Note: the PDK is modified. The flow below ran on IHP SG13G2 with a modified .lib file, in which the cells' delays, pin capacitances and power were randomly rescaled. The results are therefore not those of the original IHP SG13G2. The other PDK files (.lef, .gds, wire RC) are unchanged.

[src/rtl/bf16_pkg.sv]
// Shared BF16 types for the multiplier completion stage.
//   bf16_t      packed BF16 word {sign, exp, frac}
//   cls_e       special-case class of an operand pair
//   sb_entry_t  one sideband queue entry {sign, ea, eb, cls}
//   classify()  derives the pair class from both raw operands
package bf16_pkg;

    typedef struct packed {
        logic       sign;
        logic [7:0] exp;
        logic [6:0] frac;
    } bf16_t;

    typedef enum logic [1:0] {
        CLS_NORM,
        CLS_ZERO,
        CLS_INF,
        CLS_NAN
    } cls_e;

    typedef struct packed {
        logic       sign;
        logic [7:0] ea;
        logic [7:0] eb;
        cls_e       cls;
    } sb_entry_t;

    localparam int          BF16_BIAS    = 127;
    localparam logic [7:0]  BF16_EXP_MAX = 8'hFF;
    localparam logic [15:0] BF16_QNAN    = 16'h7FC0;

    // Subnormal inputs count as zero. NaN wins over everything, and
    // INF x ZERO is also an invalid operation that yields NaN.
    function automatic cls_e classify(input bf16_t a, input bf16_t b);
        logic a_max;
        logic b_max;
        logic a_zero;
        logic b_zero;
        cls_e cls;
        a_max  = (a.exp == BF16_EXP_MAX);
        b_max  = (b.exp == BF16_EXP_MAX);
        a_zero = (a.exp == 8'h00);
        b_zero = (b.exp == 8'h00);
        if ((a_max && a.frac != 7'h0) || (b_max && b.frac != 7'h0) ||
            (a_max && b_zero) || (b_max && a_zero)) begin
            cls = CLS_NAN;
        end else if (a_max || b_max) begin
            cls = CLS_INF;
        end else if (a_zero || b_zero) begin
            cls = CLS_ZERO;
        end else begin
            cls = CLS_NORM;
        end
        return cls;
    endfunction

endpackage

[src/rtl/bf16_sideband_fifo.sv]
// Sideband queue holding {sign, ea, eb, cls} per issued operand pair until
// its mantissa product arrives.
//   clk, nRST   clock, asynchronous active-low reset
//   flush       synchronous clear of pointers and count
//   push, pop   already-qualified write/read strobes (never push when full
//               unless popping in the same cycle, never pop when empty)
//   wdata       entry to write
//   rdata       oldest entry (valid while !empty)
//   full, empty, count   occupancy status
module bf16_sideband_fifo
    import bf16_pkg::*;
#(
    parameter int DEPTH = 4
) (
    input  logic                       clk,
    input  logic                       nRST,
    input  logic                       flush,
    input  logic                       push,
    input  logic                       pop,
    input  sb_entry_t                  wdata,
    output sb_entry_t                  rdata,
    output logic                       full,
    output logic                       empty,
    output logic [$clog2(DEPTH):0]     count
);

    localparam int AW = $clog2(DEPTH);
    localparam int CW = AW + 1;

    sb_entry_t       mem [DEPTH];
    logic [AW-1:0]   wr_ptr;
    logic [AW-1:0]   rd_ptr;
    logic [CW-1:0]   count_q;

    // NOTE: storage is not reset; an entry is only read after it was written,
    // and the pointers/count alone define what is valid.
    always_ff @(posedge clk) begin
        if (push) begin
            mem[wr_ptr] <= wdata;
        end
    end

    // NOTE: all sequential state uses non-blocking assignments so every
    // register samples pre-edge values regardless of block ordering.
    always_ff @(posedge clk or negedge nRST) begin
        if (!nRST) begin
            wr_ptr  <= '0;
            rd_ptr  <= '0;
            count_q <= '0;
        end else if (flush) begin
            wr_ptr  <= '0;
            rd_ptr  <= '0;
            count_q <= '0;
        end else begin
            // DEPTH is a power of two, so pointers wrap by natural overflow.
            if (push) wr_ptr <= wr_ptr + 1'b1;
            if (pop)  rd_ptr <= rd_ptr + 1'b1;
            count_q <= count_q + CW'(push) - CW'(pop);
        end
    end

    assign rdata = mem[rd_ptr];
    assign count = count_q;
    assign full  = (count_q == CW'(DEPTH));
    assign empty = (count_q == '0);

endmodule

[src/rtl/bf16_mul_normalize.sv]
// Completion stage of the BF16 multiplier: queues sign/exponents/class of
// each issued pair, pairs each arriving mantissa product with the oldest
// entry, then normalizes, rounds to nearest-even and packs the result.
//   clk, nRST      clock, asynchronous active-low reset
//   in_valid       operand pair issued; a_in, b_in are the BF16 operands
//   mant_valid     mantissa product valid; mant_in = {1,fa}*{1,fb} in [1,4)
//   flush          synchronous clear of queue and pipeline (errors kept)
//   out_valid      one-cycle pulse per result, out_bf16 the packed product
//   q_full         queue holds DEPTH entries
//   err_overflow   sticky: push dropped because queue full
//   err_underflow  sticky: product arrived with empty queue, dropped
module bf16_mul_normalize
    import bf16_pkg::*;
#(
    parameter int          DEPTH = 4,
    parameter logic [15:0] QNAN  = BF16_QNAN
) (
    input  logic        clk,
    input  logic        nRST,
    input  logic        in_valid,
    input  logic [15:0] a_in,
    input  logic [15:0] b_in,
    input  logic        mant_valid,
    input  logic [15:0] mant_in,
    input  logic        flush,
    output logic        out_valid,
    output logic [15:0] out_bf16,
    output logic        q_full,
    output logic        err_overflow,
    output logic        err_underflow
);

    localparam int CW = $clog2(DEPTH) + 1;

    sb_entry_t     wr_entry;
    sb_entry_t     rd_entry;
    logic          fifo_full;
    logic          fifo_empty;
    logic [CW-1:0] fifo_count;
    logic          pop_ok;
    logic          push_ok;

    // A pop frees a slot in the same edge, so a full queue still accepts
    // a push when a product is consumed alongside it. Flush overrides both.
    assign pop_ok  = mant_valid && !fifo_empty && !flush;
    assign push_ok = in_valid && (!fifo_full || pop_ok) && !flush;

    always_comb begin
        wr_entry.sign = a_in[15] ^ b_in[15];
        wr_entry.ea   = a_in[14:7];
        wr_entry.eb   = b_in[14:7];
        wr_entry.cls  = classify(bf16_t'(a_in), bf16_t'(b_in));
    end

    bf16_sideband_fifo #(.DEPTH(DEPTH)) u_fifo (
        .clk   (clk),
        .nRST  (nRST),
        .flush (flush),
        .push  (push_ok),
        .pop   (pop_ok),
        .wdata (wr_entry),
        .rdata (rd_entry),
        .full  (fifo_full),
        .empty (fifo_empty),
        .count (fifo_count)
    );

    assign q_full = (fifo_count == CW'(DEPTH));

    // Stage 1: pick the normalization window and derive the round bit.
    logic [6:0] nf;
    logic       ng;
    logic       nst;
    logic       nn;

    // NOTE: every combinational output gets a default first so no path
    // leaves it unassigned and infers a latch.
    always_comb begin
        nf  = mant_in[13:7];
        ng  = mant_in[6];
        nst = |mant_in[5:0];
        nn  = 1'b0;
        if (mant_in[15]) begin
            nf  = mant_in[14:8];
            ng  = mant_in[7];
            nst = |mant_in[6:0];
            nn  = 1'b1;
        end
    end

    logic       s1_valid;
    logic       s1_sign;
    logic [7:0] s1_ea;
    logic [7:0] s1_eb;
    cls_e       s1_cls;
    logic [6:0] s1_f;
    logic       s1_rnd;
    logic       s1_n;

    always_ff @(posedge clk or negedge nRST) begin
        if (!nRST) begin
            s1_valid <= 1'b0;
            s1_sign  <= 1'b0;
            s1_ea    <= '0;
            s1_eb    <= '0;
            s1_cls   <= CLS_NORM;
            s1_f     <= '0;
            s1_rnd   <= 1'b0;
            s1_n     <= 1'b0;
        end else begin
            s1_valid <= pop_ok;
            if (pop_ok) begin
                s1_sign <= rd_entry.sign;
                s1_ea   <= rd_entry.ea;
                s1_eb   <= rd_entry.eb;
                s1_cls  <= rd_entry.cls;
                s1_f    <= nf;
                s1_rnd  <= ng & (nst | nf[0]);
                s1_n    <= nn;
            end
        end
    end

    // Stage 2: apply rounding, compute the biased exponent, pack.
    logic [7:0]        f_sum;
    logic signed [9:0] e_s;
    bf16_t             res;

    always_comb begin
        f_sum = {1'b0, s1_f} + {7'b0, s1_rnd};
        // Unsigned 10-bit sum stays below 1024; reinterpreting it as signed
        // gives the true exponent in the range the operands can produce.
        e_s   = $signed({2'b00, s1_ea} + {2'b00, s1_eb} + {9'b0, s1_n}
                        + {9'b0, f_sum[7]} - 10'(BF16_BIAS));
        res   = '{sign: s1_sign, exp: e_s[7:0], frac: f_sum[6:0]};
        case (s1_cls)
            CLS_NAN:  res = bf16_t'(QNAN);
            CLS_INF:  res = '{sign: s1_sign, exp: BF16_EXP_MAX, frac: 7'h0};
            CLS_ZERO: res = '{sign: s1_sign, exp: 8'h00, frac: 7'h0};
            default: begin
                if (e_s >= 10'sd255) begin
                    res = '{sign: s1_sign, exp: BF16_EXP_MAX, frac: 7'h0};
                end else if (e_s <= 10'sd0) begin
                    // Flush-to-zero: no subnormal results.
                    res = '{sign: s1_sign, exp: 8'h00, frac: 7'h0};
                end
            end
        endcase
    end

    always_ff @(posedge clk or negedge nRST) begin
        if (!nRST) begin
            out_valid     <= 1'b0;
            out_bf16      <= '0;
            err_overflow  <= 1'b0;
            err_underflow <= 1'b0;
        end else begin
            out_valid <= s1_valid && !flush;
            if (s1_valid) begin
                out_bf16 <= res;
            end
            if (in_valid && fifo_full && !pop_ok && !flush) begin
                err_overflow <= 1'b1;
            end
            if (mant_valid && fifo_empty && !flush) begin
                err_underflow <= 1'b1;
            end
        end
    end

endmodule
[config.mk]
export PLATFORM = ihp-sg13g2
export DESIGN_NAME = bf16_mul_normalize
export DESIGN_NICKNAME = d
export VERILOG_FILES = /design/src/rtl/bf16_pkg.sv /design/src/rtl/bf16_sideband_fifo.sv /design/src/rtl/bf16_mul_normalize.sv
export SDC_FILE = /design/constraint.sdc
export NUM_CORES = 1
export LEC_CHECK = 0
export ABC_CLOCK_PERIOD_IN_PS = 5400
export BUFFER_PORTS_ARGS = -buffer_cell sg13g2_buf_2
export CELL_PAD_IN_SITES_DETAIL_PLACEMENT = 1
export CELL_PAD_IN_SITES_GLOBAL_PLACEMENT = 1
export CORE_MARGIN = 17
export CORE_UTILIZATION = 42
export DETAILED_ROUTE_END_ITERATION = 16
export LIB_FILES = /design/modified/sg13g2_stdcell_typ_1p20V_25C.lib
export PLACE_DENSITY = 0.72
export SLEW_MARGIN = 40
export SYNTH_ARGS = -nofsm -noshare
export SYNTH_HDL_FRONTEND = slang
export SYNTH_HIERARCHICAL = 1
export SYNTH_SLANG_ARGS = --single-unit
export TNS_END_PERCENT = 5
[constraint.sdc]
create_clock -name clk -period 5.4 [get_ports clk]
set_clock_uncertainty 0.1 [all_clocks]
set_input_delay 0.54 -clock clk [delete_from_list [all_inputs] [get_ports clk]]
set_output_delay 0.54 -clock clk [all_outputs]
set_load 0.05 [all_outputs]
[ihp-sg13g2_excerpts/config.mk]
# Some lines of ihp-sg13g2/config.mk
# The design's config.mk overrides what is set with ?=.
export DONT_USE_CELLS += \
sg13g2_lgcp_1 \
sg13g2_sighold \
sg13g2_slgcp_1 \
sg13g2_dfrbp_2
export IO_PLACER_V ?= Metal2
export IO_PLACER_H ?= Metal3
export MIN_ROUTING_LAYER    ?= Metal2
export MAX_ROUTING_LAYER    ?= Metal5
[ihp-sg13g2_excerpts/tech.lef]
# Some lines of ihp-sg13g2/lef/sg13g2_tech.lef
LAYER Metal2
  TYPE ROUTING ;
  DIRECTION VERTICAL ;
  PITCH 0.48 ;
  WIDTH 0.20 ;
END Metal2
LAYER Metal3
  TYPE ROUTING ;
  DIRECTION HORIZONTAL ;
  PITCH 0.42 ;
  WIDTH 0.20 ;
END Metal3
LAYER Metal4
  TYPE ROUTING ;
  DIRECTION VERTICAL ;
  PITCH 0.48 ;
  WIDTH 0.20 ;
END Metal4
LAYER Metal5
  TYPE ROUTING ;
  DIRECTION HORIZONTAL ;
  PITCH 0.42 ;
  WIDTH 0.20 ;
END Metal5
# Some lines of ihp-sg13g2/lef/sg13g2_stdcell.lef
SITE CoreSite
  CLASS CORE ;
  SIZE 0.48 BY 3.78 ;
END CoreSite
[ihp-sg13g2_excerpts/setRC.tcl]
# Some lines of ihp-sg13g2/setRC.tcl
# kohm/um and pF/um, for estimates until the routed wires are extracted.
set_layer_rc -layer Metal2 -resistance 2.53519E-03 -capacitance 1.69121E-04
set_layer_rc -layer Metal3 -resistance 1.54329E-03 -capacitance 1.82832E-04
set_layer_rc -layer Metal4 -resistance 6.31424E-04 -capacitance 1.66454E-04
set_layer_rc -layer Metal5 -resistance 6.84051E-04 -capacitance 8.57431E-05
set_wire_rc -signal -resistance 2.07259E-03 -capacitance 1.73072E-04
set_wire_rc -clock -resistance 2.48603E-03 -capacitance 1.44812E-04
[ihp-sg13g2_excerpts/modified/cells.lib]
/* modified .lib: these are not the original PDK's values */
/* An excerpt, not the whole library; the values are the modified ones that the flow read. Cells:
   for some kinds of gate, the type with the most instances after synthesis. Some cells of the worst
   setup path after synthesis are included. Some of that path's arcs have their delay table, with
   only the index points near the path's slews and loads. Of an arc's conditions, only those that
   set its delay on the path are kept. Further tables are examples, with their first few index
   points only. Everything else is left out. */
/* /design/modified/sg13g2_stdcell_typ_1p20V_25C.lib (modified) */
library (sg13g2_stdcell_typ_1p20V_25C) {
  delay_model : table_lookup;
  capacitive_load_unit (1,pf);
  leakage_power_unit : "1pW";
  time_unit : "1ns";
  voltage_unit : "1V";
  nom_voltage : 1.2;
  power_lut_template (POWER_7x7ds1) {
    variable_1 : input_transition_time;
    variable_2 : total_output_net_capacitance;
  }
  lu_table_template (TIMING_DELAY_7x7ds1) {
    variable_1 : input_net_transition;
    variable_2 : total_output_net_capacitance;
  }
  power_lut_template (passive_POWER_7x1ds1) {
    variable_1 : input_transition_time;
  }
  cell (sg13g2_a21oi_1) {
    area : 9.072;
    cell_leakage_power : 99.595;
    pin (Y) {
      direction : "output";
      function : "!((A1*A2)+B1)";
      max_capacitance : 0.3;
      internal_power () {
        related_pin : "B1";
        rise_power (POWER_7x7ds1) {
          index_1 ("0.0186, 0.0966, 0.174");
          index_2 ("0.001, 0.0234, 0.039");
          values ( \
            "0.00136696, 0.0016397, 0.00161454", \
            "0.00133073, 0.00148801, 0.00151728", \
            "0.0014246, 0.00144134, 0.00147762" \
          );
        }
      }
    }
    pin (A1) {
      direction : "input";
      capacitance : 0.00271253;
    }
    pin (A2) {
      direction : "input";
      capacitance : 0.00274454;
    }
    pin (B1) {
      direction : "input";
      capacitance : 0.00259046;
    }
  }
  cell (sg13g2_a221oi_1) {
    area : 14.5152;
    pin (Y) {
      direction : "output";
      function : "!((A1*A2)+(B1*B2)+C1)";
      max_capacitance : 0.3;
      timing () {
        related_pin : "B1";
        timing_sense : negative_unate;
        timing_type : combinational;
        when : "(A1 * !A2 * B2 * !C1)";
        cell_rise (TIMING_DELAY_7x7ds1) {
          index_1 ("0.0186, 0.0966, 0.174");
          index_2 ("0.001, 0.0234");
          values ( \
            "0.11166, 0.346591", \
            "0.142863, 0.381362", \
            "0.165656, 0.411743" \
          );
        }
      }
    }
    pin (A1) {
      direction : "input";
      capacitance : 0.0026699;
    }
    pin (A2) {
      direction : "input";
      capacitance : 0.00270222;
    }
    pin (B1) {
      direction : "input";
      capacitance : 0.00263208;
    }
    pin (B2) {
      direction : "input";
      capacitance : 0.00271853;
    }
    pin (C1) {
      direction : "input";
      capacitance : 0.00257031;
    }
  }
  cell (sg13g2_and2_1) {
    area : 9.072;
    cell_leakage_power : 183.021;
    pin (X) {
      direction : "output";
      function : "(A*B)";
      max_capacitance : 0.3;
      timing () {
        related_pin : "B";
        timing_sense : positive_unate;
        timing_type : combinational;
        cell_rise (TIMING_DELAY_7x7ds1) {
          index_1 ("0.0186, 0.0966, 0.174");
          index_2 ("0.001, 0.0234");
          values ( \
            "0.0963756, 0.190002", \
            "0.138424, 0.233123", \
            "0.16709, 0.263418" \
          );
        }
      }
    }
    pin (A) {
      direction : "input";
      capacitance : 0.0022883;
    }
    pin (B) {
      direction : "input";
      capacitance : 0.00228251;
    }
  }
  cell (sg13g2_buf_1) {
    area : 7.2576;
    cell_leakage_power : 152.237;
    pin (X) {
      direction : "output";
      function : "A";
      max_capacitance : 0.3;
    }
    pin (A) {
      direction : "input";
      capacitance : 0.00160701;
    }
  }
  cell (sg13g2_buf_2) {
    area : 9.072;
    pin (X) {
      direction : "output";
      function : "A";
      max_capacitance : 0.6;
      timing () {
        related_pin : "A";
        timing_sense : positive_unate;
        timing_type : combinational;
        cell_rise (TIMING_DELAY_7x7ds1) {
          index_1 ("0.0186, 0.0966");
          index_2 ("0.001, 0.0468");
          values ( \
            "0.045976, 0.103486", \
            "0.0766769, 0.135073" \
          );
        }
      }
    }
    pin (A) {
      direction : "input";
      capacitance : 0.00185967;
    }
  }
  cell (sg13g2_dfrbpq_1) {
    area : 48.9888;
    cell_leakage_power : 393.097;
    pin (Q) {
      direction : "output";
      function : "IQ";
      max_capacitance : 0.3;
      timing () {
        related_pin : "CLK";
        timing_sense : non_unate;
        timing_type : rising_edge;
        cell_rise (TIMING_DELAY_7x7ds1) {
          index_1 ("0.0186, 0.0966");
          index_2 ("0.001, 0.0234, 0.039");
          values ( \
            "0.15006, 0.212694, 0.254277", \
            "0.186128, 0.249314, 0.291009" \
          );
        }
      }
    }
    pin (CLK) {
      direction : "input";
      capacitance : 0.00185569;
      internal_power () {
        rise_power (passive_POWER_7x1ds1) {
          index_1 ("0.0186, 0.0966");
          values ( \
            "0.010384, 0.0100209" \
          );
        }
      }
    }
    pin (D) {
      direction : "input";
      capacitance : 0.000951145;
    }
    pin (RESET_B) {
      direction : "input";
      capacitance : 0.00340806;
    }
    ff (IQ,IQN) {
      clear : "RESET_B'";
      clocked_on : "CLK";
      next_state : "D";
    }
  }
  cell (sg13g2_inv_1) {
    area : 5.4432;
    cell_leakage_power : 85.6844;
    pin (Y) {
      direction : "output";
      function : "!(A)";
      max_capacitance : 0.3;
      timing () {
        related_pin : "A";
        timing_sense : negative_unate;
        timing_type : combinational;
        cell_rise (TIMING_DELAY_7x7ds1) {
          index_1 ("0.0186, 0.0966");
          index_2 ("0.001, 0.0234, 0.039");
          values ( \
            "0.0277623, 0.114611, 0.172985", \
            "0.0537751, 0.171962, 0.232662" \
          );
        }
      }
    }
    pin (A) {
      direction : "input";
      capacitance : 0.00200722;
    }
  }
  cell (sg13g2_mux2_1) {
    area : 18.144;
    cell_leakage_power : 251.266;
    pin (X) {
      direction : "output";
      function : "(!S*A0)+(S*A1)";
      max_capacitance : 0.3;
      timing () {
        related_pin : "A0";
        timing_sense : positive_unate;
        timing_type : combinational;
        cell_rise (TIMING_DELAY_7x7ds1) {
          index_1 ("0.0186, 0.0966, 0.174");
          index_2 ("0.001, 0.0234, 0.039");
          values ( \
            "0.0956479, 0.181146, 0.234887", \
            "0.138643, 0.224544, 0.278402", \
            "0.167901, 0.254883, 0.308914" \
          );
        }
      }
      internal_power () {
        related_pin : "S";
        rise_power (POWER_7x7ds1) {
          index_1 ("0.0186, 0.0966");
          index_2 ("0.001, 0.0234");
          values ( \
            "0.00717065, 0.00747132", \
            "0.00709849, 0.00738392" \
          );
        }
      }
    }
    pin (A0) {
      direction : "input";
      capacitance : 0.00191858;
    }
    pin (A1) {
      direction : "input";
      capacitance : 0.00199038;
    }
    pin (S) {
      direction : "input";
      capacitance : 0.00348471;
    }
  }
  cell (sg13g2_nand2_1) {
    area : 7.2576;
    cell_leakage_power : 118.619;
    pin (Y) {
      direction : "output";
      function : "!(A*B)";
      max_capacitance : 0.3;
    }
    pin (A) {
      direction : "input";
      capacitance : 0.00216445;
    }
    pin (B) {
      direction : "input";
      capacitance : 0.00223359;
    }
  }
  cell (sg13g2_nand3b_1) {
    area : 12.7008;
    pin (Y) {
      direction : "output";
      function : "!(!A_N*B*C)";
      max_capacitance : 0.3;
      timing () {
        related_pin : "A_N";
        timing_sense : positive_unate;
        timing_type : combinational;
        cell_fall (TIMING_DELAY_7x7ds1) {
          index_1 ("0.0186, 0.0966");
          index_2 ("0.001, 0.0234");
          values ( \
            "0.080717, 0.2269", \
            "0.114172, 0.260375" \
          );
        }
      }
    }
    pin (A_N) {
      direction : "input";
      capacitance : 0.00166692;
    }
    pin (B) {
      direction : "input";
      capacitance : 0.00222982;
    }
    pin (C) {
      direction : "input";
      capacitance : 0.00224238;
    }
  }
  cell (sg13g2_nor2_1) {
    area : 7.2576;
    cell_leakage_power : 97.8497;
    pin (Y) {
      direction : "output";
      function : "!(A+B)";
      max_capacitance : 0.3;
    }
    pin (A) {
      direction : "input";
      capacitance : 0.00252376;
    }
    pin (B) {
      direction : "input";
      capacitance : 0.00242282;
    }
  }
  cell (sg13g2_nor3_1) {
    area : 9.072;
    pin (Y) {
      direction : "output";
      function : "!(A+B+C)";
      max_capacitance : 0.3;
      timing () {
        related_pin : "A";
        timing_sense : negative_unate;
        timing_type : combinational;
        cell_fall (TIMING_DELAY_7x7ds1) {
          index_1 ("0.174, 0.3294");
          index_2 ("0.001, 0.0234");
          values ( \
            "0.0705083, 0.147224", \
            "0.0935871, 0.19719" \
          );
        }
      }
    }
    pin (A) {
      direction : "input";
      capacitance : 0.00249911;
    }
    pin (B) {
      direction : "input";
      capacitance : 0.00250848;
    }
    pin (C) {
      direction : "input";
      capacitance : 0.00240597;
    }
  }
  cell (sg13g2_o21ai_1) {
    area : 9.072;
    cell_leakage_power : 102.578;
    pin (Y) {
      direction : "output";
      function : "!((A1+A2)*B1)";
      max_capacitance : 0.3;
      timing () {
        related_pin : "A1";
        timing_sense : negative_unate;
        timing_type : combinational;
        cell_rise (TIMING_DELAY_7x7ds1) {
          index_1 ("0.0186, 0.0966, 0.174");
          index_2 ("0.001, 0.0234");
          values ( \
            "0.0668415, 0.223627", \
            "0.0953483, 0.256032", \
            "0.113884, 0.283765" \
          );
        }
      }
    }
    pin (A1) {
      direction : "input";
      capacitance : 0.0023938;
    }
    pin (A2) {
      direction : "input";
      capacitance : 0.00237183;
    }
    pin (B1) {
      direction : "input";
      capacitance : 0.00227884;
    }
  }
  cell (sg13g2_or2_1) {
    area : 9.072;
    cell_leakage_power : 136.725;
    pin (X) {
      direction : "output";
      function : "(A+B)";
      max_capacitance : 0.3;
    }
    pin (A) {
      direction : "input";
      capacitance : 0.00170344;
    }
    pin (B) {
      direction : "input";
      capacitance : 0.00158501;
    }
  }
  cell (sg13g2_or4_1) {
    area : 14.5152;
    pin (X) {
      direction : "output";
      function : "(A+B+C+D)";
      max_capacitance : 0.3;
      timing () {
        related_pin : "A";
        timing_sense : positive_unate;
        timing_type : combinational;
        cell_fall (TIMING_DELAY_7x7ds1) {
          index_1 ("0.0186, 0.0966");
          index_2 ("0.001, 0.0234");
          values ( \
            "0.279487, 0.409938", \
            "0.318765, 0.449184" \
          );
        }
      }
    }
    pin (A) {
      direction : "input";
      capacitance : 0.00178562;
    }
    pin (B) {
      direction : "input";
      capacitance : 0.00172303;
    }
    pin (C) {
      direction : "input";
      capacitance : 0.00170043;
    }
    pin (D) {
      direction : "input";
      capacitance : 0.00164378;
    }
  }
  cell (sg13g2_tiehi) {
    area : 7.2576;
    cell_leakage_power : 60.3887;
    pin (L_HI) {
      direction : "output";
      function : "1";
    }
  }
  cell (sg13g2_xnor2_1) {
    area : 14.5152;
    cell_leakage_power : 186.976;
    pin (Y) {
      direction : "output";
      function : "!(A^B)";
      max_capacitance : 0.3;
    }
    pin (A) {
      direction : "input";
      capacitance : 0.00416012;
    }
    pin (B) {
      direction : "input";
      capacitance : 0.00376535;
    }
  }
  cell (sg13g2_xor2_1) {
    area : 14.5152;
    pin (X) {
      direction : "output";
      function : "(A^B)";
      max_capacitance : 0.3;
      timing () {
        related_pin : "B";
        timing_sense : positive_unate;
        timing_type : combinational;
        when : "!A";
        cell_fall (TIMING_DELAY_7x7ds1) {
          index_1 ("0.0186, 0.0966");
          index_2 ("0.001, 0.0234");
          values ( \
            "0.0914899, 0.16032", \
            "0.126761, 0.197223" \
          );
        }
      }
    }
    pin (A) {
      direction : "input";
      capacitance : 0.0042515;
    }
    pin (B) {
      direction : "input";
      capacitance : 0.00380035;
    }
  }
}
# results with the modified .lib
Word level (Yosys, flattened, before mapping)
Memories as Yosys holds them, arrays and structs flattened. A register that Yosys moved wholly into a read port is not among the register bits.
Index checks and enable logic that the tools add are counted.
{"block": "word_totals", "reg_bits": 36, "ram_bits": 76, "inputBits": 53, "memories": 1}
{"name": "u_fifo.mem", "depth": 4, "word_bits": 19, "read_ports": 1, "rd_ports_with_merged_regs": 1, "wr": 1, "line_no": "bf16_sideband_fifo.sv:30", "text": "sb_entry_t mem [DEPTH];"}
{"block": "classes", "n_addsub": 9, "n_lt_le_gt_ge": 2, "n_eq_ne": 6, "muxes": 17, "bitwise": 3, "reduce_logical": 34}
{"cell": "one-hot mux 16 bit (3 select lines)", "count": 1}
{"cell": "two-way mux 15 bit", "count": 2}
{"cell": "== test 8 bit (second input constant)", "count": 2}
{"cell": "zero test 8 bit", "count": 2}
{"cell": "logical AND 1 bit", "count": 14}
{"cell": "nonzero test 7 bit", "count": 2}
{"cell": "two-way mux 2 bit", "count": 6}
{"cell": "adder 10 x 1 -> 10 bit", "count": 1}
{"cell": "adder 9 x 1 -> 10 bit", "count": 1}
{"cell": "greater-or-equal comparator 10 x 9 -> 1 bit (second input constant)", "count": 1}
{"cell": "less-or-equal comparator 10 x 1 -> 1 bit (second input constant)", "count": 1}
{"cell": "subtractor 10 x 7 -> 10 bit (second input constant)", "count": 1}
{"cell": "adder 8 x 8 -> 9 bit", "count": 1}
{"cell": "adder 7 x 1 -> 8 bit", "count": 1}
{"cell": "two-way mux 7 bit", "count": 1}
{"cell": "OR reduction 7 bit", "count": 1}
{"cell": "logical OR 1 bit", "count": 6}
{"cell": "two-way mux 1 bit", "count": 6}
{"cell": "OR reduction 6 bit", "count": 1}
{"cell": "zero test 1 bit", "count": 5}
{"cell": "adder 2 x 1 -> 2 bit (second input constant)", "count": 2}
{"cell": "== test 2 bit (second input constant)", "count": 2}
{"cell": "nonzero test 2 bit", "count": 2}
{"cell": "adder 3 x 1 -> 3 bit", "count": 1}
{"cell": "8 further kinds", "count": 8}

Logic depth before layout (Yosys ltp)
{"block": "depth", "depth_word": 10, "depth_mapped": 14, "depth_no_buf": 10}

Modules after synthesis
Netlist, hierarchy kept.
{"module": "bf16_sideband_fifo", "instances": 1, "cells_per_inst": 228, "area_each_um2": 6791.3, "seq_area_each_um2": 4066.1}
{"module": "bf16_mul_normalize", "instances": 1, "cells_per_inst": 418, "area_each_um2": 6079.7, "seq_area_each_um2": 2351.5}

Worst setup path after synthesis
No wires, ideal clock.
{"block": "synth_path", "path_type": "register to register", "from": "register s1_f[0]", "to": "register out_bf16[7]", "setup_ns": 0.122, "arrival_ns": 1.847, "path_slack_ns": 3.330, "path_stages_with_launch": 14, "n_path_buf": 3, "synth_period_minus_slack_ns": 2.070, "cell_sequence": "dfrbpq_1 > buf_8 > and4_1 > buf_8 > nand3_1 > a22oi_1 > and2_1 > buf_2 > a22oi_1 > nand3b_1 > xor2_1 > or4_1 > a221oi_1 > nor3_1"}
{"block": "synth_between", "elab_chain_cells": 7, "elab_cells_between_ends": 8, "cone_classes": "add/sub (3); order compare (2); mux (3)"}
{"element": "from (decl)", "line_no": "bf16_mul_normalize.sv:96", "text": "logic [6:0] s1_f;"}
{"element": "from (signal assigned)", "line_no": "bf16_mul_normalize.sv:117", "text": "s1_f <= nf;"}
{"element": "adder 7 x 1 -> 8 bit (*)", "line_no": "bf16_mul_normalize.sv:130", "text": "f_sum = {1'b0, s1_f} + {7'b0, s1_rnd};"}
{"element": "adder 10 x 1 -> 10 bit (*)", "line_no": "bf16_mul_normalize.sv:134", "text": "+ {9'b0, f_sum[7]} - 10'(BF16_BIAS));"}
{"element": "subtractor 10 x 7 -> 10 bit (*)", "line_no": "bf16_mul_normalize.sv:134"}
{"element": "less-or-equal comparator 10 x 1 -> 1 bit", "line_no": "bf16_mul_normalize.sv:143", "text": "end else if (e_s <= 10'sd0) begin"}
{"element": "two-way mux 15 bit", "line_no": "bf16_mul_normalize.sv:143"}
{"element": "two-way mux 15 bit (*)", "line_no": "bf16_mul_normalize.sv:141", "text": "if (e_s >= 10'sd255) begin"}
{"element": "one-hot mux 16 bit (3 select lines) (*)", "line_no": "bf16_mul_normalize.sv:136", "text": "case (s1_cls)"}
{"element": "to (signal assigned)", "line_no": "bf16_mul_normalize.sv:160", "text": "out_bf16 <= res;"}
{"element": "to (decl)", "line_no": "bf16_mul_normalize.sv:27", "text": "output logic [15:0] out_bf16,"}
Every way passes the cells marked *; elsewhere a longest branch is shown, timed or not.
A chain may end at the register's enable or synchronous reset.

Worst setup path after layout
{"block": "layout_path", "from": "register s1_f[0]", "to": "register out_bf16[1]"}
{"block": "layout_between", "elab_chain_cells": 7, "elab_cells_between_ends": 8, "cone_classes": "add/sub (3); order compare (2); mux (3)"}
{"element": "adder 7 x 1 -> 8 bit (*)", "line_no": "bf16_mul_normalize.sv:130"}
{"element": "adder 10 x 1 -> 10 bit", "line_no": "bf16_mul_normalize.sv:134"}
{"element": "subtractor 10 x 7 -> 10 bit", "line_no": "bf16_mul_normalize.sv:134"}
{"element": "less-or-equal comparator 10 x 1 -> 1 bit", "line_no": "bf16_mul_normalize.sv:143"}
{"element": "two-way mux 15 bit", "line_no": "bf16_mul_normalize.sv:143"}
{"element": "two-way mux 15 bit (*)", "line_no": "bf16_mul_normalize.sv:141"}
{"element": "one-hot mux 16 bit (3 select lines) (*)", "line_no": "bf16_mul_normalize.sv:136"}
Marked as above.

Cells and area after synthesis, for the excerpt's cell types
{"cell_type": "dfrbpq_1", "count": 131, "total_area_um2": 6417.5}
{"cell_type": "mux2_1", "count": 95, "total_area_um2": 1723.7}
{"cell_type": "nor2_1", "count": 45, "total_area_um2": 326.6}
{"cell_type": "a21oi_1", "count": 42, "total_area_um2": 381.0}
{"cell_type": "o21ai_1", "count": 37, "total_area_um2": 335.7}
{"cell_type": "nand2_1", "count": 29, "total_area_um2": 210.5}
{"cell_type": "buf_1", "count": 27, "total_area_um2": 196.0}
{"cell_type": "xnor2_1", "count": 21, "total_area_um2": 304.8}
{"cell_type": "and2_1", "count": 21, "total_area_um2": 190.5}
{"cell_type": "nor3_1", "count": 17, "total_area_um2": 154.2}
{"cell_type": "inv_1", "count": 16, "total_area_um2": 87.1}
{"cell_type": "xor2_1", "count": 13, "total_area_um2": 188.7}
{"cell_type": "or2_1", "count": 12, "total_area_um2": 108.9}
{"cell_type": "buf_2", "count": 5, "total_area_um2": 45.4}
{"cell_type": "a221oi_1", "count": 3, "total_area_um2": 43.5}
{"cell_type": "or4_1", "count": 3, "total_area_um2": 43.5}
{"cell_type": "nand3b_1", "count": 3, "total_area_um2": 38.1}
{"cell_type": "tiehi", "count": 1, "total_area_um2": 7.3}
{"cell_type": "types not in the excerpt (19)", "count": 125, "total_area_um2": 2068.0}
{"cell_type": "all cells", "count": 646, "total_area_um2": 12871.0}

Slew, load and delay along the worst setup path after synthesis
No wires, ideal clock.
{"block": "synth_path_start", "path_type": "register to register", "launch_clock_arrival_ns": 0.0000}
{"cell_type": "dfrbpq_1", "pins": "CLK to Q", "edge_in_out": "rise to rise", "input_transition_ns": 0.0000, "output_load_pF": 0.0062, "cell_delay_ns": 0.1559}
{"cell_type": "buf_8", "pins": "A to X", "edge_in_out": "rise to rise", "input_transition_ns": 0.0356, "output_load_pF": 0.0132, "cell_delay_ns": 0.0565}
{"cell_type": "and4_1", "pins": "B to X", "edge_in_out": "rise to rise", "input_transition_ns": 0.0172, "output_load_pF": 0.0062, "cell_delay_ns": 0.1990}
{"cell_type": "buf_8", "pins": "A to X", "edge_in_out": "rise to rise", "input_transition_ns": 0.0694, "output_load_pF": 0.0203, "cell_delay_ns": 0.0722}
{"cell_type": "nand3_1", "pins": "B to Y", "edge_in_out": "rise to fall", "input_transition_ns": 0.0213, "output_load_pF": 0.0079, "cell_delay_ns": 0.1016}
{"cell_type": "a22oi_1", "pins": "A1 to Y", "edge_in_out": "fall to rise", "input_transition_ns": 0.0967, "output_load_pF": 0.0074, "cell_delay_ns": 0.1420}
{"cell_type": "and2_1", "pins": "B to X", "edge_in_out": "rise to rise", "input_transition_ns": 0.1270, "output_load_pF": 0.0019, "cell_delay_ns": 0.1535}
{"cell_type": "buf_2", "pins": "A to X", "edge_in_out": "rise to rise", "input_transition_ns": 0.0346, "output_load_pF": 0.0117, "cell_delay_ns": 0.0658}
{"cell_type": "a22oi_1", "pins": "A1 to Y", "edge_in_out": "rise to fall", "input_transition_ns": 0.0298, "output_load_pF": 0.0016, "cell_delay_ns": 0.0606}
{"cell_type": "nand3b_1", "pins": "A_N to Y", "edge_in_out": "fall to fall", "input_transition_ns": 0.0548, "output_load_pF": 0.0037, "cell_delay_ns": 0.1141}
{"cell_type": "xor2_1", "pins": "B to X", "edge_in_out": "fall to fall", "input_transition_ns": 0.0653, "output_load_pF": 0.0039, "cell_delay_ns": 0.1217}
{"cell_type": "or4_1", "pins": "A to X", "edge_in_out": "fall to fall", "input_transition_ns": 0.0673, "output_load_pF": 0.0054, "cell_delay_ns": 0.3299}
{"cell_type": "a221oi_1", "pins": "B1 to Y", "edge_in_out": "fall to rise", "input_transition_ns": 0.0749, "output_load_pF": 0.0074, "cell_delay_ns": 0.2020}
{"cell_type": "nor3_1", "pins": "A to Y", "edge_in_out": "rise to fall", "input_transition_ns": 0.1887, "output_load_pF": 0.0010, "cell_delay_ns": 0.0725}
{"block": "synth_capture", "arrival_ns": 1.8474, "t_required_ns": 5.1780, "path_slack_ns": 3.3305}

# results with the modified .lib
==> metrics.md <==
| Metric | Value |
|---|---|
| Run status | finished, violations left |
| Failing checks | fanout limit |
| Worst Tran Pin Value | 0.451 ns |
| Routed length per placed instance | around 29 um |
| Final GP Congestion | between 0.5 and 0.6 |
| CP max-delay cell | or4_1 |
| Cell Pwr Density | approximately 220 nW/um^2 |
| Total track usage | 7.65% |
| Leak Pwr | 975 nW |
| Core area | around 30000 um^2 |
| IO Port Bufs | 72 |
| Placement Rows | 45 |
| Mapped Area | 12900 um^2 |
| Worst hold slack | roughly 0.17 ns |
| 1st-pass router iterations | 4 |
| Fin util | approximately 51% |
| Hpwl dp | about 19 mm |
| Antenna Violating Nets Remaining | 0 |
| Maximum vdd drop | 0.00255 V |
| Seq/Total Area, Yosys | roughly half |
| Largest net degree at the start of global routing | 17 |
| NumNets Final | 888 |
| Most common cell on crit path | a22oi_1 |
| WL final | roughly 25 mm |
| Post-layout min period | ~2.6 ns |
| Final setup vio count | 0 |
| Initial Utilization | approximately 43% |
| Final Hold Fails | 0 |
| Die area | between 40000 and 50000 um^2 |
| Fin crit share | 47.5% |
| Total CTS buffers | between 40 and 50 |
| HP Class | flip-flop to flip-flop |
| Layout Area Growth over Synthesis | 18.5% |
| Hold_buf cts | 0 |
| # resized after CTS | 0 |
| WP buf/inv | 0 |
| CP delay by family, top | simple AND/OR/NAND/NOR gates |
| RSZ-0062 raised after global routing | false |
| Max-slew violation count | 0 |
| Yosys warns | 4 |
| Slew margin rel. | 82.0% |
| Vert. Die Dim | between 200 and 250 um |
| Cell Chain, Critical Path | and4_1 > a21oi_1 > a22oi_1 > and2_1 > a22oi_1 > nand3b_1 > xor2_1 > or4_1 > a22oi_1 > o21ai_1 |
| Post-synthesis area per instance | ~20 um^2 |
| Netlist cell types | 37 |
| Worst skew pair latency | 0.26 ns |
| CTS tree | built |
| N_taps | 0 |
| CP endpoint kind | flip-flop |
| Clock Pin Slew Worst Setup and Hold Paths | approximately 0.020 ns |
| Final setup margin | approximately 2.8 ns |
| Chip Width | 209 um |
| N_diodes | 0 |
| DRC | 0 |
| Post-CTS Setup Bufs | 0 |
| CP max FO | 8 |
| Setup crit start kind | flip-flop |
| Post-synthesis register bit count | between 100 and 150 |
| Synth Instances | 646 |
| TNS Setup | 0 ns |
| Layout cell share with drive strength beyond 1 | about 15% |
| Root Driver | buf_8 |
| Synth area leaders | dfrbpq_1, mux2_1, mux4_1 |
| CP Class | flip-flop to flip-flop |
| # IOs | 73 |
| 1st-iter DRT viols | 222 |
| First-pass GRT wire length | a little under 40 mm |
| WP data required | 5.42 ns |
| Worst EP arrival | roughly 2.6 ns |
| Share of the synthesized area in the top cell type | 49.9% |
| Largest stage delay on the critical path | around 0.36 ns |
| Htree depth | 5 |
| Dominant cell type by area after synthesis | dfrbpq_1 |
| Vias post-DR | just over 5000 |
| Max Clk Rate | ~0.39 GHz |
| Initial antenna violation count | 0 |
| Vias in the first global route | 5766 |
| Clock buffer depth | 3 |
| Global route total overflow | 0 |
| Max-fanout violation count | 1 |
| Place WS | ~2.8 ns |
| Top_reg_cell synth | dfrbpq_1 |
| Clock Sinks | between 100 and 150 |
| Max Cap Violations | 0 |
| Vias per cell | between 6 and 7 |
| FILL cells | 1887 |
## worst min-delay path, cell delays in order, from the launching register on
cell and delay (ns):
dfrbpq_1 0.16, nand2b_1 0.04, o21ai_1 0.03
## cell type report
class	count	area, um^2	share of cell area [%]
inverter	17	94.3	0.618
tie	76	552	3.62
timing repair buffer	114	958	6.28
multi-input combinational	446	5710	37.5
clock buffer	49	1500	9.86
sequential	131	6420	42.1
clock inverter	3	16.3	0.107
## placed cells by master, fill, tap and decap left out, drive strengths merged, types with 13 or more instances in the layout
| master | synthesis | routed |
|---|---|---|
| xor2 | 13 | 13 |
| nor3 | 18 | 18 |
| a21oi | 42 | 42 |
| nand2b | 14 | 14 |
| inv | 17 | 20 |
| mux2 | 95 | 95 |
| tiehi | 1 | 76 |
| mux4 | 19 | 19 |
| buf | 51 | 163 |
| nor2 | 45 | 45 |
| and2 | 21 | 21 |
| o21ai | 37 | 37 |
| nand2 | 30 | 30 |
| xnor2 | 21 | 21 |
| dfrbpq | 131 | 131 |
## power breakdown
group | switching, mW | internal [mW] | total, mW
Sequential | 0.132 | 1.60 | 1.74
Combinational | 0.539 | 0.338 | 0.877
Clock | 0.274 | 0.533 | 0.808
Total | 0.946 | 2.47 | 3.42
## layer usage
metal   up-vias  wire length [um]  track usage, %
Metal1     2710                 -               -
Metal4        2               120               0
Metal5        -                 5               0
Metal3       31             10500            11.9
Metal2     2390             13900            19.5
## state kept, by name (all words and copies together), names as in the netlist, 2 cells and up
signal,count
u_fifo/mem,76
out_bf16,16
s1_ea,8
s1_eb,8
s1_f,7
u_fifo/count,3
s1_cls,2
u_fifo/rd_ptr,2
u_fifo/wr_ptr,2
## worst paths after layout
path                        startpoint           to  slack (ns)  cells after the start
setup / recovery               s1_f[0]  out_bf16[1]        2.84                     10
hold / removal             out_bf16[5]  out_bf16[5]        0.17                      2
setup reg to reg               s1_f[0]  out_bf16[1]        2.84                     10
hold reg to reg            out_bf16[5]  out_bf16[5]        0.17                      2
max in group asynchronous         nRST     s1_eb[3]        4.23                      5
min in group asynchronous         nRST    out_valid        0.39                      1
## per-stage QoR
stage | area, um^2 | instances | power [mW]
3_5_place_dp | 13700 | 784 | 2.62
5_1_grt | 15300 | 836 | 3.63
6_report | 15300 | 836 | 3.42
2_1_floorplan | 13400 | 721 | 2.38
3_3_place_gp | 13700 | 784 | 2.57
4_1_cts | 15300 | 836 | 3.44
## cell usage after synthesis (3+ instances only)
library cell  number
dfrbpq_1         131
mux2_1            95
nor2_1            45
a21oi_1           42
o21ai_1           37
nand2_1           29
buf_1             27
and2_1            21
xnor2_1           21
mux4_1            19
nor3_1            17
inv_1             16
nand2b_1          14
xor2_1            13
nor2b_1           12
or2_1             12
a22oi_1           10
buf_8             10
nor4_1             9
a21o_1             8
buf_4              8
nand3_1            8
nand4_1            8
and3_1             6
buf_2              5
or3_1              4
a221oi_1           3
and4_1             3
nand3b_1           3
or4_1              3
## logic make-up after synthesis
logic type,Yosys count,synth area share [%]
and+or+nand+nor,198,14.0
DFF,131,49.9
muxes,114,19.0
AOI/OAI and AO/OA,100,7.54
buffers and inverters,68,5.70
xor gates and xnor gates,34,3.83
other,1,0.0564
No activity file was read; power rests on OpenSTA's default activity.
